[config.mk]
export PLATFORM = ihp-sg13g2
export DESIGN_NAME = sram_port_arbiter
export DESIGN_NICKNAME = d
export VERILOG_FILES = /design/src/rtl/sram_arb_pkg.sv /design/src/rtl/sram_access_timer.sv /design/src/rtl/sram_port_arbiter.sv
export SDC_FILE = /design/constraint.sdc
export NUM_CORES = 1
export LEC_CHECK = 0
export BUFFER_PORTS_ARGS = -buffer_cell sg13g2_buf_2
export CELL_PAD_IN_SITES_DETAIL_PLACEMENT = 1
export CELL_PAD_IN_SITES_GLOBAL_PLACEMENT = 1
export CORE_ASPECT_RATIO = 0.8
export CORE_MARGIN = 20
export CORE_UTILIZATION = 44
export CTS_CLUSTER_SIZE = 7
export DETAILED_ROUTE_END_ITERATION = 10
export GPL_TIMING_DRIVEN = 1
export PLACE_DENSITY_LB_ADDON = 0.1
export SLEW_MARGIN = 0
export SYNTH_ARGS = -nofsm -noshare
export SYNTH_HDL_FRONTEND = slang
export SYNTH_SLANG_ARGS = --single-unit
[constraint.sdc]
create_clock -name clk_i -period 2.1 [get_ports clk_i]
set_input_delay 0.105 -clock clk_i [delete_from_list [all_inputs] [get_ports clk_i]]
set_output_delay 0.105 -clock clk_i [all_outputs]
set_load 0.03 [all_outputs]
[src/rtl/sram_arb_pkg.sv]
// Shared widths, defaults and FSM state type for the scan SRAM port arbiter.
package sram_arb_pkg;

    localparam int unsigned SRAM_AW               = 20;
    localparam int unsigned SRAM_DW               = 16;
    localparam int unsigned DEFAULT_SCAN_WORDS    = 52;
    localparam int unsigned DEFAULT_ACCESS_CYCLES = 2;
    localparam int unsigned TIMER_W               = 4;
    localparam int unsigned FILL_W                = 16;

    typedef enum logic [2:0] {
        StIdle,
        StWrite,
        StWrRec,
        StRead,
        StRdRec
    } arb_state_e;

endpackage

[src/rtl/sram_access_timer.sv]
// Loadable down-counter timing the strobe dwell of one SRAM access.
module sram_access_timer
    import sram_arb_pkg::*;
(
    input  logic               clk,
    input  logic               rst,
    input  logic               load,
    input  logic [TIMER_W-1:0] load_value,
    output logic               done
);

    logic [TIMER_W-1:0] count_q;

    always_ff @(posedge clk) begin
        if (rst) begin
            count_q <= '0;
        end else if (load) begin
            count_q <= load_value;
        end else if (count_q != '0) begin
            count_q <= count_q - 1'b1;
        end
    end

    assign done = (count_q == '0);

endmodule

[src/rtl/sram_port_arbiter.sv]
// Shares the single-port scan SRAM between the acquisition writer and the packet reader,
// and flags the packet builder once a full scan has been stored.
module sram_port_arbiter
    import sram_arb_pkg::*;
#(
    parameter int unsigned ACCESS_CYCLES = DEFAULT_ACCESS_CYCLES,
    parameter int unsigned SCAN_WORDS    = DEFAULT_SCAN_WORDS
) (
    input  logic               clk_i,
    input  logic               rst_i,
    input  logic               wr_req_i,
    input  logic [SRAM_AW-1:0] wr_addr_i,
    input  logic [SRAM_DW-1:0] wr_data_i,
    output logic               wr_ack_o,
    input  logic               rd_req_i,
    input  logic [SRAM_AW-1:0] rd_addr_i,
    output logic [SRAM_DW-1:0] rd_data_o,
    output logic               rd_valid_o,
    input  logic               ready_clr_i,
    output logic               sram_ready_o,
    output logic [SRAM_AW-1:0] sram_addr_o,
    output logic [SRAM_DW-1:0] sram_dq_o,
    output logic               sram_dq_oe_o,
    input  logic [SRAM_DW-1:0] sram_dq_i,
    output logic               sram_ce_n_o,
    output logic               sram_we_n_o,
    output logic               sram_oe_n_o
);

    // Timer is loaded on the grant edge, so it counts the remaining dwell cycles.
    localparam logic [TIMER_W-1:0] DwellLoad = TIMER_W'(ACCESS_CYCLES - 1);

    arb_state_e         state_q;
    logic               last_was_write_q;
    logic               grant_write;
    logic               grant_read;
    logic               timer_done;
    logic [FILL_W-1:0]  fill_q;
    logic [FILL_W-1:0]  fill_d;
    logic               ready_q;
    logic               wr_ack_q;
    logic               rd_valid_q;
    logic [SRAM_DW-1:0] rd_data_q;
    logic [SRAM_AW-1:0] addr_q;
    logic [SRAM_DW-1:0] dq_q;
    logic               dq_oe_q;
    logic               ce_n_q;
    logic               we_n_q;
    logic               oe_n_q;

    always_comb begin
        grant_write = 1'b0;
        grant_read  = 1'b0;
        if (state_q == StIdle) begin
            if (wr_req_i && rd_req_i) begin
                grant_write = !last_was_write_q;
                grant_read  = last_was_write_q;
            end else begin
                grant_write = wr_req_i;
                grant_read  = rd_req_i;
            end
        end
    end

    sram_access_timer u_timer (
        .clk        (clk_i),
        .rst        (rst_i),
        .load       (grant_write | grant_read),
        .load_value (DwellLoad),
        .done       (timer_done)
    );

    // The count moves at the end of the ack cycle so a coincident clear still keeps that write.
    always_comb begin
        fill_d = fill_q;
        if (ready_clr_i) begin
            fill_d = (state_q == StWrRec) ? FILL_W'(1) : '0;
        end else if (state_q == StWrRec && fill_q != '1) begin
            fill_d = fill_q + 1'b1;
        end
    end

    always_ff @(posedge clk_i) begin
        if (rst_i) begin
            state_q          <= StIdle;
            last_was_write_q <= 1'b0;
            fill_q           <= '0;
            ready_q          <= 1'b0;
            wr_ack_q         <= 1'b0;
            rd_valid_q       <= 1'b0;
            rd_data_q        <= '0;
            addr_q           <= '0;
            dq_q             <= '0;
            dq_oe_q          <= 1'b0;
            ce_n_q           <= 1'b1;
            we_n_q           <= 1'b1;
            oe_n_q           <= 1'b1;
        end else begin
            wr_ack_q   <= 1'b0;
            rd_valid_q <= 1'b0;
            fill_q     <= fill_d;
            ready_q    <= (32'(fill_d) >= SCAN_WORDS);
            case (state_q)
                StIdle: begin
                    if (grant_write) begin
                        state_q          <= StWrite;
                        last_was_write_q <= 1'b1;
                        addr_q           <= wr_addr_i;
                        dq_q             <= wr_data_i;
                        ce_n_q           <= 1'b0;
                        we_n_q           <= 1'b0;
                        dq_oe_q          <= 1'b1;
                    end else if (grant_read) begin
                        state_q          <= StRead;
                        last_was_write_q <= 1'b0;
                        addr_q           <= rd_addr_i;
                        ce_n_q           <= 1'b0;
                        oe_n_q           <= 1'b0;
                    end
                end
                StWrite: begin
                    if (timer_done) begin
                        state_q  <= StWrRec;
                        we_n_q   <= 1'b1;
                        wr_ack_q <= 1'b1;
                    end
                end
                StWrRec: begin
                    // Bus stays driven through recovery for data hold, released here.
                    state_q <= StIdle;
                    ce_n_q  <= 1'b1;
                    dq_oe_q <= 1'b0;
                end
                StRead: begin
                    if (timer_done) begin
                        state_q    <= StRdRec;
                        oe_n_q     <= 1'b1;
                        ce_n_q     <= 1'b1;
                        rd_valid_q <= 1'b1;
                        rd_data_q  <= sram_dq_i;
                    end
                end
                StRdRec: begin
                    state_q <= StIdle;
                end
                default: begin
                    state_q <= StIdle;
                    dq_oe_q <= 1'b0;
                    ce_n_q  <= 1'b1;
                    we_n_q  <= 1'b1;
                    oe_n_q  <= 1'b1;
                end
            endcase
        end
    end

    assign wr_ack_o     = wr_ack_q;
    assign rd_valid_o   = rd_valid_q;
    assign rd_data_o    = rd_data_q;
    assign sram_ready_o = ready_q;
    assign sram_addr_o  = addr_q;
    assign sram_dq_o    = dq_q;
    assign sram_dq_oe_o = dq_oe_q;
    assign sram_ce_n_o  = ce_n_q;
    assign sram_we_n_o  = we_n_q;
    assign sram_oe_n_o  = oe_n_q;

endmodule

==> results of run 1 <==
-- final cells by class --
type,instances,share of cell area [%]
Tie cell,83,5.75
Multi-Input combinational cell,314,28.3
Clock buffer,17,7.15
Inverter,9,0.468
Sequential cell,83,38.8
Timing Repair Buffer,199,18.9
Clock inverter,13,0.675
-- flip-flops by register name, indices dropped and copies added, names as in the netlist --
register / flops
sram_dq_oe_o: 1
u_timer.count_q: 4
sram_ce_n_o: 1
last_was_write_q: 1
wr_ack_o: 1
state_q: 3
sram_dq_o: 16
sram_we_n_o: 1
sram_oe_n_o: 1
rd_data_o: 16
fill_q: 16
sram_ready_o: 1
sram_addr_o: 20
rd_valid_o: 1
-- where the power goes --
group / total [mW] / internal, mW / switching, mW
clock: 1.69 / 1.16 / 0.533
combinational: 0.766 / 0.308 / 0.458
sequential: 2.39 / 2.34 / 0.0592
-- repair_timing --
action / in CTS / in global routing
hold endpoints to repair: 30 / 0
hold buffers: 29 / 0
resized for setup: 0 / 0
-- cell usage after synthesis (6+ instances only) --
cell	count	area, sq um
nand4_1	6	65.3
inv_1	9	49.0
a21oi_1	49	445
buf_1	19	138
mux2_1	22	399
nand2_1	78	566
dfrbpq_1	83	4070
and3_1	6	76.2
nor4_1	6	65.3
nor3_1	28	254
nor2_1	61	443
o21ai_1	9	81.6
nand3_1	10	90.7
xor2_1	6	87.1
-- kinds of logic after synthesis --
group,count (synthesis)
AO/OA/AOI/OAI,63
XOR/XNOR,7
buffers and inverters,35
flip-flops,83
multiplexers,22
other,1
AND/OR/NAND/NOR,222
-- critical path, delay by kind of cell (launching register included) --
kind                   cells  cell delay, ns
buffers and inverters      3            0.53
AO/OA/AOI/OAI              1            0.09
AND/OR/NAND/NOR            3            0.60
flip-flops                 1            0.25
-- per-stage QoR --
stage | instance area (sq um) | utilization (%) | cells | hold slack, ns
2_1_floorplan | 7920 | - | 515 | 0.211
3_3_place_gp | 9180 | 58.2 | 659 | 0.264
3_5_place_dp | 9180 | 58.2 | 659 | 0.267
4_1_cts | 10500 | 66.4 | 718 | 0.000227
5_1_grt | 10500 | 66.4 | 718 | 0.00171
6_report | 10500 | 66.4 | 718 | 0.0102
-- worst paths after layout --
| kind | from | endpoint | slack, ns | cells after the start |
|---|---|---|---|---|
| max | state_q[2]$_SDFFE_PP0P_ | sram_dq_o[15]$_SDFFE_PP0P_ | 0.50 | 7 |
| min | wr_data_i[4] | sram_dq_o[4]$_SDFFE_PP0P_ | 0.01 | 3 |
| max reg2reg | state_q[2]$_SDFFE_PP0P_ | sram_dq_o[15]$_SDFFE_PP0P_ | 0.50 | 7 |
| min reg2reg | rd_data_o[6]$_SDFFE_PP0P_ | rd_data_o[6]$_SDFFE_PP0P_ | 0.30 | 2 |
-- routing by layer --
| layer | up-vias | part of all wire, % |
|---|---|---|
| Metal4 | 0 | 0.82 |
| Metal2 | 1742 | 59 |
| Metal3 | 37 | 40 |
| Metal5 | - | 0 |
| Metal1 | 2019 | - |
==> flow_metrics.tcl, run 1 <==
set metrics [dict create \
    synth-compound-area-share_pct 8.08 \
    grt_pass1_wl_mm 29.4 \
    gp_congestion 0.543 \
    avgRoutedWirePerCell_um 26.5 \
    cts_buffers 17 \
    routed_wirelength_mm 19.0 \
    ff_latch_area_sq_mm 0.00407 \
    cp_max_fo 8 \
    crit_type "register to register" \
    cts_max_level 4 \
    netlist_area_sq_mm 0.00732 \
    violations "fanout limit" \
    die_x_um 184 \
    grt_usage_pct 9.17 \
    cts_setup_buffers 0 \
    worst_slew_pin_slew_ns 0.452 \
    core_area_sq_mm 0.0158 \
    cp.required_ns 2.26 \
    synth_xor_area_share_pct 1.39 \
    grt_util_metal4_pct 0 \
    drv_cap 0 \
    clk_pin_slew_ns 0.03 \
    powerDensity_mw_per_mm2 463 \
    max_stage_delay_ns 0.25 \
    synthFlopType "dfrbpq_1" \
    max-clock-path-buffers 2 \
    dr_wl_metal4_um 156 \
    tritoncts "done" \
    hold_viol 0 \
    hpwl_mm 13.8 \
    clkLatencyLatePin_ns 0.30 \
    drive_above_1_share_pct 21.7 \
    drcViolationCount 0 \
    grt_pass1_vias 4162 \
    ios 136 \
    syn_to_final_growth_pct 43.1 \
    multi_input_area_sq_mm 0.00296 \
    ant_nets 0 \
    period_needed_ns 1.60 \
    layout_common_cells "buf_2 (135), dfrbpq_1 (83), tiehi (83), nand2_1 (78), nor2_1 (61)" \
    use_metal2_pct 25.0 \
    grt_busiest_layer "Metal2" \
    num_vias 3798 \
    ys_seq_area_share_pct 55.5 \
    hold_class "input pin to register" \
    fin_nets 784 \
    cp_common_cell "buf_1" \
    wl_metal2_mm 11.2 \
    grt_max_degree 17 \
    relSlewSlack_pct 82.0 \
    synth_mux_area_share_pct 5.45 \
    cts_root_buf "buf_8" \
    route.metal3.wl_mm 7.64 \
    end_kind "register" \
    drv_fanout 1 \
    ir_drop_uv 5370 \
    synth-seq-cells 83 \
    synth_area_per_cell_sq_um 16.9 \
    grtUsagemetal3_pct 13.1 \
    setup_viol 0 \
    n_fill_cell 1045 \
    cpMaxStageDelayCell "dfrbpq_1" \
    tap_cells 0 \
    firstDrtPassIters 5 \
    initial_core_util_pct 46.4 \
    pre_cts_ws_ns 0.556 \
    cp.arrival_ns 1.76 \
    max_freq_mhz 626 \
    clock-sinks 83 \
    core.rowCount 29 \
    synthSimpleGateAreaFrac_pct 25.6 \
    startpoint_type "register" \
    slew_violations 0 \
    antenna_found_initial 0 \
    ys_types 31 \
    viasPerCell 5.29 \
    syn-instance-count 433 \
    worst_slack_ns 0.503 \
    status "complete, but fails checks" \
    die_area_sq_mm 0.0286 \
    synth_comb_area_leader "simple AND/OR/NAND/NOR gates" \
    grt-ovfl-total 0 \
    rsz0062_at_grt "false" \
    final.period_utilization_pct 76.0 \
    path_cells "nor3_1, and3_1, buf_8, buf_1, buf_1, nand2_1, a21oi_1" \
    skew_ns 0.00560 \
    tns_ns 0 \
    die_y_um 155 \
    power_mw 4.85 \
    mostFrequentLayoutCell "buf_2" \
    dr.first_iter.drc_count 170 \
    diodes 0 \
    leakagePower_nw 323 \
    synth_warnings 1 \
    portBuffers 135 \
]
(Power assumes the default switching activity.)
==> run 2, diff against run 1 <==
--- a/config.mk
+++ b/config.mk
@@ -10,7 +10,7 @@
 export CELL_PAD_IN_SITES_GLOBAL_PLACEMENT = 1
 export CORE_ASPECT_RATIO = 0.8
 export CORE_MARGIN = 20
-export CORE_UTILIZATION = 44
+export CORE_UTILIZATION = 41
 export CTS_CLUSTER_SIZE = 7
 export DETAILED_ROUTE_END_ITERATION = 10
 export GPL_TIMING_DRIVEN = 1
==> constraint.sdc (replaced) <==
create_clock -name clk_i -period 1.6 [get_ports clk_i]
set_input_delay 0.08 -clock clk_i [delete_from_list [all_inputs] [get_ports clk_i]]
set_output_delay 0.08 -clock clk_i [all_outputs]
set_load 0.03 [all_outputs]
==> run 2 against run 1 <==
Compared with the run above: the run still ends with fanout limit unresolved; wire length down 0.89%; setup slack lost 0.34 ns; die area rose by 5.6%; register-to-register slack lost 0.34 ns; highest routed layer unchanged; global-route usage is 0.73 points lower; worst hold slack better by 0.024 ns.
==> flow_metrics.tcl, run 2 (synthesis results as in run 1) <==
set metrics [dict create \
    rsz0062_at_grt "false" \
    ctsResizeCount 0 \
    ios 136 \
    powerDensity_mw_per_mm2 604 \
    drive_above_1_share_pct 22.2 \
    grt_pass1_vias 4242 \
    crit_type "register to register" \
    core.rowCount 30 \
    final.period_utilization_pct 89.8 \
    leakagePower_nw 389 \
    cp_max_fo 6 \
    startpoint_type "register" \
    grt_max_degree 17 \
    startpoint "fill_q[12]$_SDFF_PP0_" \
    place_area_sq_mm 0.00924 \
    end_kind "register" \
    tns_ns 0 \
    cp.required_ns 1.76 \
    reg2reg_from "fill_q[12]$_SDFF_PP0_" \
    cpMaxStageDelayCell "nand4_1" \
    hold_viol 0 \
    grt_pass1_wl_mm 29.1 \
    worst_slew_pin_slew_ns 0.302 \
    drv_cap 0 \
    cts_max_level 4 \
    cts_buffers 17 \
    antenna_found_initial 0 \
    cp.arrival_ns 1.60 \
    grt_usage_pct 8.45 \
    max_stage_delay_ns 0.31 \
    design_area_sq_mm 0.0106 \
    clkLatencyLatePin_ns 0.29 \
    relSlewSlack_pct 87.9 \
    use_metal2_pct 21.7 \
    die_area_sq_mm 0.0302 \
    portBuffers 135 \
    syn_to_final_growth_pct 44.6 \
    grt_busiest_layer "Metal2" \
    max_freq_mhz 696 \
    n_fill_cell 1130 \
    gp_congestion 0.552 \
    die_x_um 189 \
    grt-ovfl-total 0 \
    slew_violations 0 \
    tap_cells 0 \
    grt_util_metal4_pct 0 \
    cp_common_cell "o21ai_1" \
    firstDrtPassIters 4 \
    avgRoutedWirePerCell_um 26.0 \
    clock-sinks 83 \
    largest_reg_flops 20 \
    violations "fanout limit" \
    hpwl_mm 13.8 \
    routed_wirelength_mm 18.9 \
    status "complete, but fails checks" \
    grtUsagemetal3_pct 13.0 \
    drcViolationCount 0 \
    mostFrequentLayoutCell "buf_2" \
    min_from "ready_clr_i" \
    cts_root_buf "buf_8" \
    ant_nets 0 \
    num_vias 3802 \
    layout_common_cells "buf_2 (139), dfrbpq_1 (83), tiehi (83), nand2_1 (78), nor2_1 (61)" \
    fin_nets 791 \
    path_cells "and4_1, nand4_1, o21ai_1, o21ai_1, a21oi_1" \
    viasPerCell 5.24 \
    drv_fanout 1 \
    core_area_sq_mm 0.0169 \
    initial_core_util_pct 43.4 \
    diodes 0 \
    ir_drop_uv 9410 \
    skew_ns 0.00583 \
    hold_class "input pin to register" \
    setup_viol 0 \
    tritoncts "done" \
    dr.first_iter.drc_count 164 \
    clk_pin_slew_ns 0.03 \
    period_needed_ns 1.44 \
    final_util_pct 62.7 \
    die_y_um 160 \
    max-clock-path-buffers 2 \
]
[run 2: area by class of cell]
class	instances	area, sq um	area share [%]
sequential	83	4070	38.4
multi-input combinational	314	2960	28.0
timing repair buffer	206	2090	19.7
clock buffer	17	749	7.08
tie	83	602	5.69
clock inverter	13	70.8	0.668
inverter	9	49.0	0.463
[run 2: routing by layer]
| layer | vias to the layer above | wire length, um |
|---|---|---|
| Metal2 | 1751 | 10500 |
| Metal4 | 0 | 133 |
| Metal3 | 23 | 8190 |
| Metal5 | - | 0 |
| Metal1 | 2028 | - |
[run 2: timing repair]
action | CTS | global route
setup buffers | 0 | 0
hold endpoints to repair | 32 | 0
hold buffers | 32 | 0
[run 2: worst max-delay path: cells and delay by family (launching register included)]
kind,cells,cell delay (ns)
simple gates,2,0.58
flops,1,0.23
compound gates,3,0.49
[run 2: power breakdown]
part	switching [mW]	total [mW]	internal [mW]
combinational	0.600	1.03	0.429
clock	0.702	2.22	1.52
sequential	0.0793	3.14	3.07
[run 2: final timing paths]
kind	endpoint	slack [ns]	depth (start not counted)
setup / recovery	fill_q[1]$_SDFF_PP0_	0.16	5
hold reg to reg	rd_data_o[0]$_SDFFE_PP0P_	0.29	2
setup reg to reg	fill_q[1]$_SDFF_PP0_	0.16	5
hold / removal	fill_q[0]$_SDFF_PP0_	0.03	3
[run 2: metrics by stage]
stage                     instances  setup WS, ns  hold WS (ns)  power [mW]
after floorplan                 515         0.387         0.186        3.77
after global placement          663         0.295         0.251        4.10
after detailed placement        663         0.217         0.256        4.14
after CTS                       725         0.160        0.0296        6.42
after global routing            725        0.0701        0.0467        6.62
final                           725         0.164        0.0347        6.40
==> run 3, diff against run 2 <==
--- a/config.mk
+++ b/config.mk
@@ -14,7 +14,7 @@
 export CTS_CLUSTER_SIZE = 7
 export DETAILED_ROUTE_END_ITERATION = 10
 export GPL_TIMING_DRIVEN = 1
-export PLACE_DENSITY_LB_ADDON = 0.1
+export PLACE_DENSITY = 0.78
 export SLEW_MARGIN = 0
 export SYNTH_ARGS = -nofsm -noshare
 export SYNTH_HDL_FRONTEND = slang
==> constraint.sdc (replaced) <==
create_clock -name clk_i -period 1.42 [get_ports clk_i]
set_input_delay 0.071 -clock clk_i [delete_from_list [all_inputs] [get_ports clk_i]]
set_output_delay 0.071 -clock clk_i [all_outputs]
set_load 0.03 [all_outputs]
==> run 3 against run 2 <==
Compared with the run above: fmax increased by 10%; flip-flop and latch count did not move; wire length rose by 2.9%; the flow still finishes with violations (fanout limit); count of clock-buffer cells in the layout did not move; global-route usage is 0.17 points higher.
==> flow_metrics.tcl, run 3 (synthesis results as in run 1) <==
set metrics [dict create \
    status "complete, but fails checks" \
    violations "fanout limit" \
    dr.first_iter.drc_count 178 \
    powerDensity_mw_per_mm2 675 \
    initial_core_util_pct 43.4 \
    drive_above_1_share_pct 22.1 \
    gp_congestion 0.574 \
    num_vias 3838 \
    cp.arrival_ns 1.47 \
    antenna_found_initial 0 \
    syn_to_final_growth_pct 46.3 \
    end_kind "register" \
    tns_ns 0 \
    die_area_sq_mm 0.0302 \
    startpoint_type "register" \
    ff_latch_area_sq_mm 0.00407 \
    ant_nets 0 \
    cp.required_ns 1.58 \
    firstDrtPassIters 4 \
    p_sw_share_pct 21.6 \
    cts_root_buf "buf_8" \
    p_seq_share_pct 49.0 \
    tap_cells 0 \
    grt_pass1_vias 4221 \
    n_fill_cell 1133 \
    setup_viol 0 \
    hold_class "input pin to register" \
    clock_power_share_pct 34.6 \
    cp_top_family "simple AND/OR/NAND/NOR gates" \
    routed_wirelength_mm 19.4 \
    cts_max_level 4 \
    p_switching_mw 1.56 \
    clk_pin_slew_ns 0.03 \
    drcViolationCount 0 \
    relSlewSlack_pct 88.0 \
    ios 136 \
    cpMaxStageDelayCell "dfrbpq_1" \
    max_stage_delay_ns 0.26 \
    leakagePower_nw 380 \
    grt_pass1_wl_mm 29.8 \
    die_y_um 160 \
    rsz0062_at_grt "false" \
    top_layer "Metal5" \
    crit_type "register to register" \
    drv_fanout 1 \
    route.metal3.wl_mm 8.25 \
    max_freq_mhz 767 \
    tritoncts "done" \
    avgRoutedWirePerCell_um 26.4 \
    clkLatencyLatePin_ns 0.30 \
    path_cells "and4_1, nand4_1, buf_4, o21ai_1, buf_1, o21ai_1, a21oi_1" \
    max-clock-path-buffers 2 \
    hold_ws_ns 0.0200 \
    power_mw 7.23 \
    ir_drop_uv 20500 \
    worst_slew_pin_slew_ns 0.301 \
    skew_ns 0.00799 \
    period_needed_ns 1.30 \
    cts_buffers 17 \
    hpwl_mm 14.3 \
    cp_max_fo 7 \
    grt_usage_pct 8.61 \
    grt-ovfl-total 0 \
    p_int_mw 5.66 \
    mostFrequentLayoutCell "buf_2" \
    fin_nets 802 \
    cp_common_cell "o21ai_1" \
    layout_common_cells "buf_2 (137), dfrbpq_1 (83), tiehi (83), nand2_1 (78), nor2_1 (61)" \
    die_x_um 189 \
    drv_cap 0 \
    multi_input_area_sq_mm 0.00296 \
    portBuffers 135 \
    wl_metal2_mm 10.9 \
    dr_wl_metal4_um 199 \
    core_area_sq_mm 0.0169 \
    final.period_utilization_pct 91.8 \
    clock-sinks 83 \
    largest_reg_flops 20 \
    grt_max_degree 17 \
    core.rowCount 30 \
    viasPerCell 5.21 \
    p_comb_share_pct 16.4 \
    crit_buf_inv 2 \
    diodes 0 \
    hold_viol 0 \
    slew_violations 0 \
]
[run 3: worst paths after layout]
kind / slack (ns) / startpoint / endpoint / depth (start not counted)
max reg2reg: 0.12 / fill_q[7]$_SDFF_PP0_ / fill_q[2]$_SDFF_PP0_ / 7
min reg2reg: 0.30 / rd_data_o[9]$_SDFFE_PP0P_ / rd_data_o[9]$_SDFFE_PP0P_ / 2
max: 0.12 / fill_q[7]$_SDFF_PP0_ / fill_q[2]$_SDFF_PP0_ / 7
min: 0.02 / ready_clr_i / fill_q[0]$_SDFF_PP0_ / 3
[run 3: stage by stage]
step | std cells | cell area, sq um | worst slack (ns) | utilization, %
floorplan | 515 | 7920 | 0.207 | -
global placement | 667 | 9300 | 0.141 | 55.1
detailed placement | 667 | 9300 | 0.0867 | 55.1
CTS | 730 | 10700 | 0.0559 | 63.2
global route | 736 | 10700 | 0.00456 | 63.5
finish | 736 | 10700 | 0.116 | 63.5
[run 3: routing by layer]
| metal | vias to the layer above | GRT usage, % |
|---|---|---|
| Metal1 | 2047 | - |
| Metal2 | 1746 | 22.2 |
| Metal3 | 43 | 13.3 |
| Metal4 | 2 | 0 |
| Metal5 | - | 0 |
[run 3: power groups by stage]
stage	Sequential, mW	Clock, mW	Combinational [mW]
finish	3.54	2.50	1.18
detailed placement	3.57	0	1.11
global placement	3.56	0	1.09
global route	3.56	2.62	1.29
floorplan	3.72	0	0.522
CTS	3.55	2.53	1.18
[run 3: layout make-up]
cell class                      instances  share of cell area [%]
Clock buffer                           17                    7.00
Clock inverter                         13                   0.661
Sequential cell                        83                    38.0
Inverter                                9                   0.457
Timing Repair Buffer                  217                    20.6
Tie cell                               83                    5.62
Multi-Input combinational cell        314                    27.7
[run 3: worst min-delay path, stage by stage]
cell	delay, ns
buf_2	0.07
nand3b_1	0.07
a21oi_1	0.06
[run 3: what timing repair did]
action | in CTS | in global routing
hold endpoints to repair | 34 | 0
setup buffers | 0 | 6
setup endpoints to repair | 0 | 8
gates resized for setup | 0 | 0
hold buffers | 33 | 0
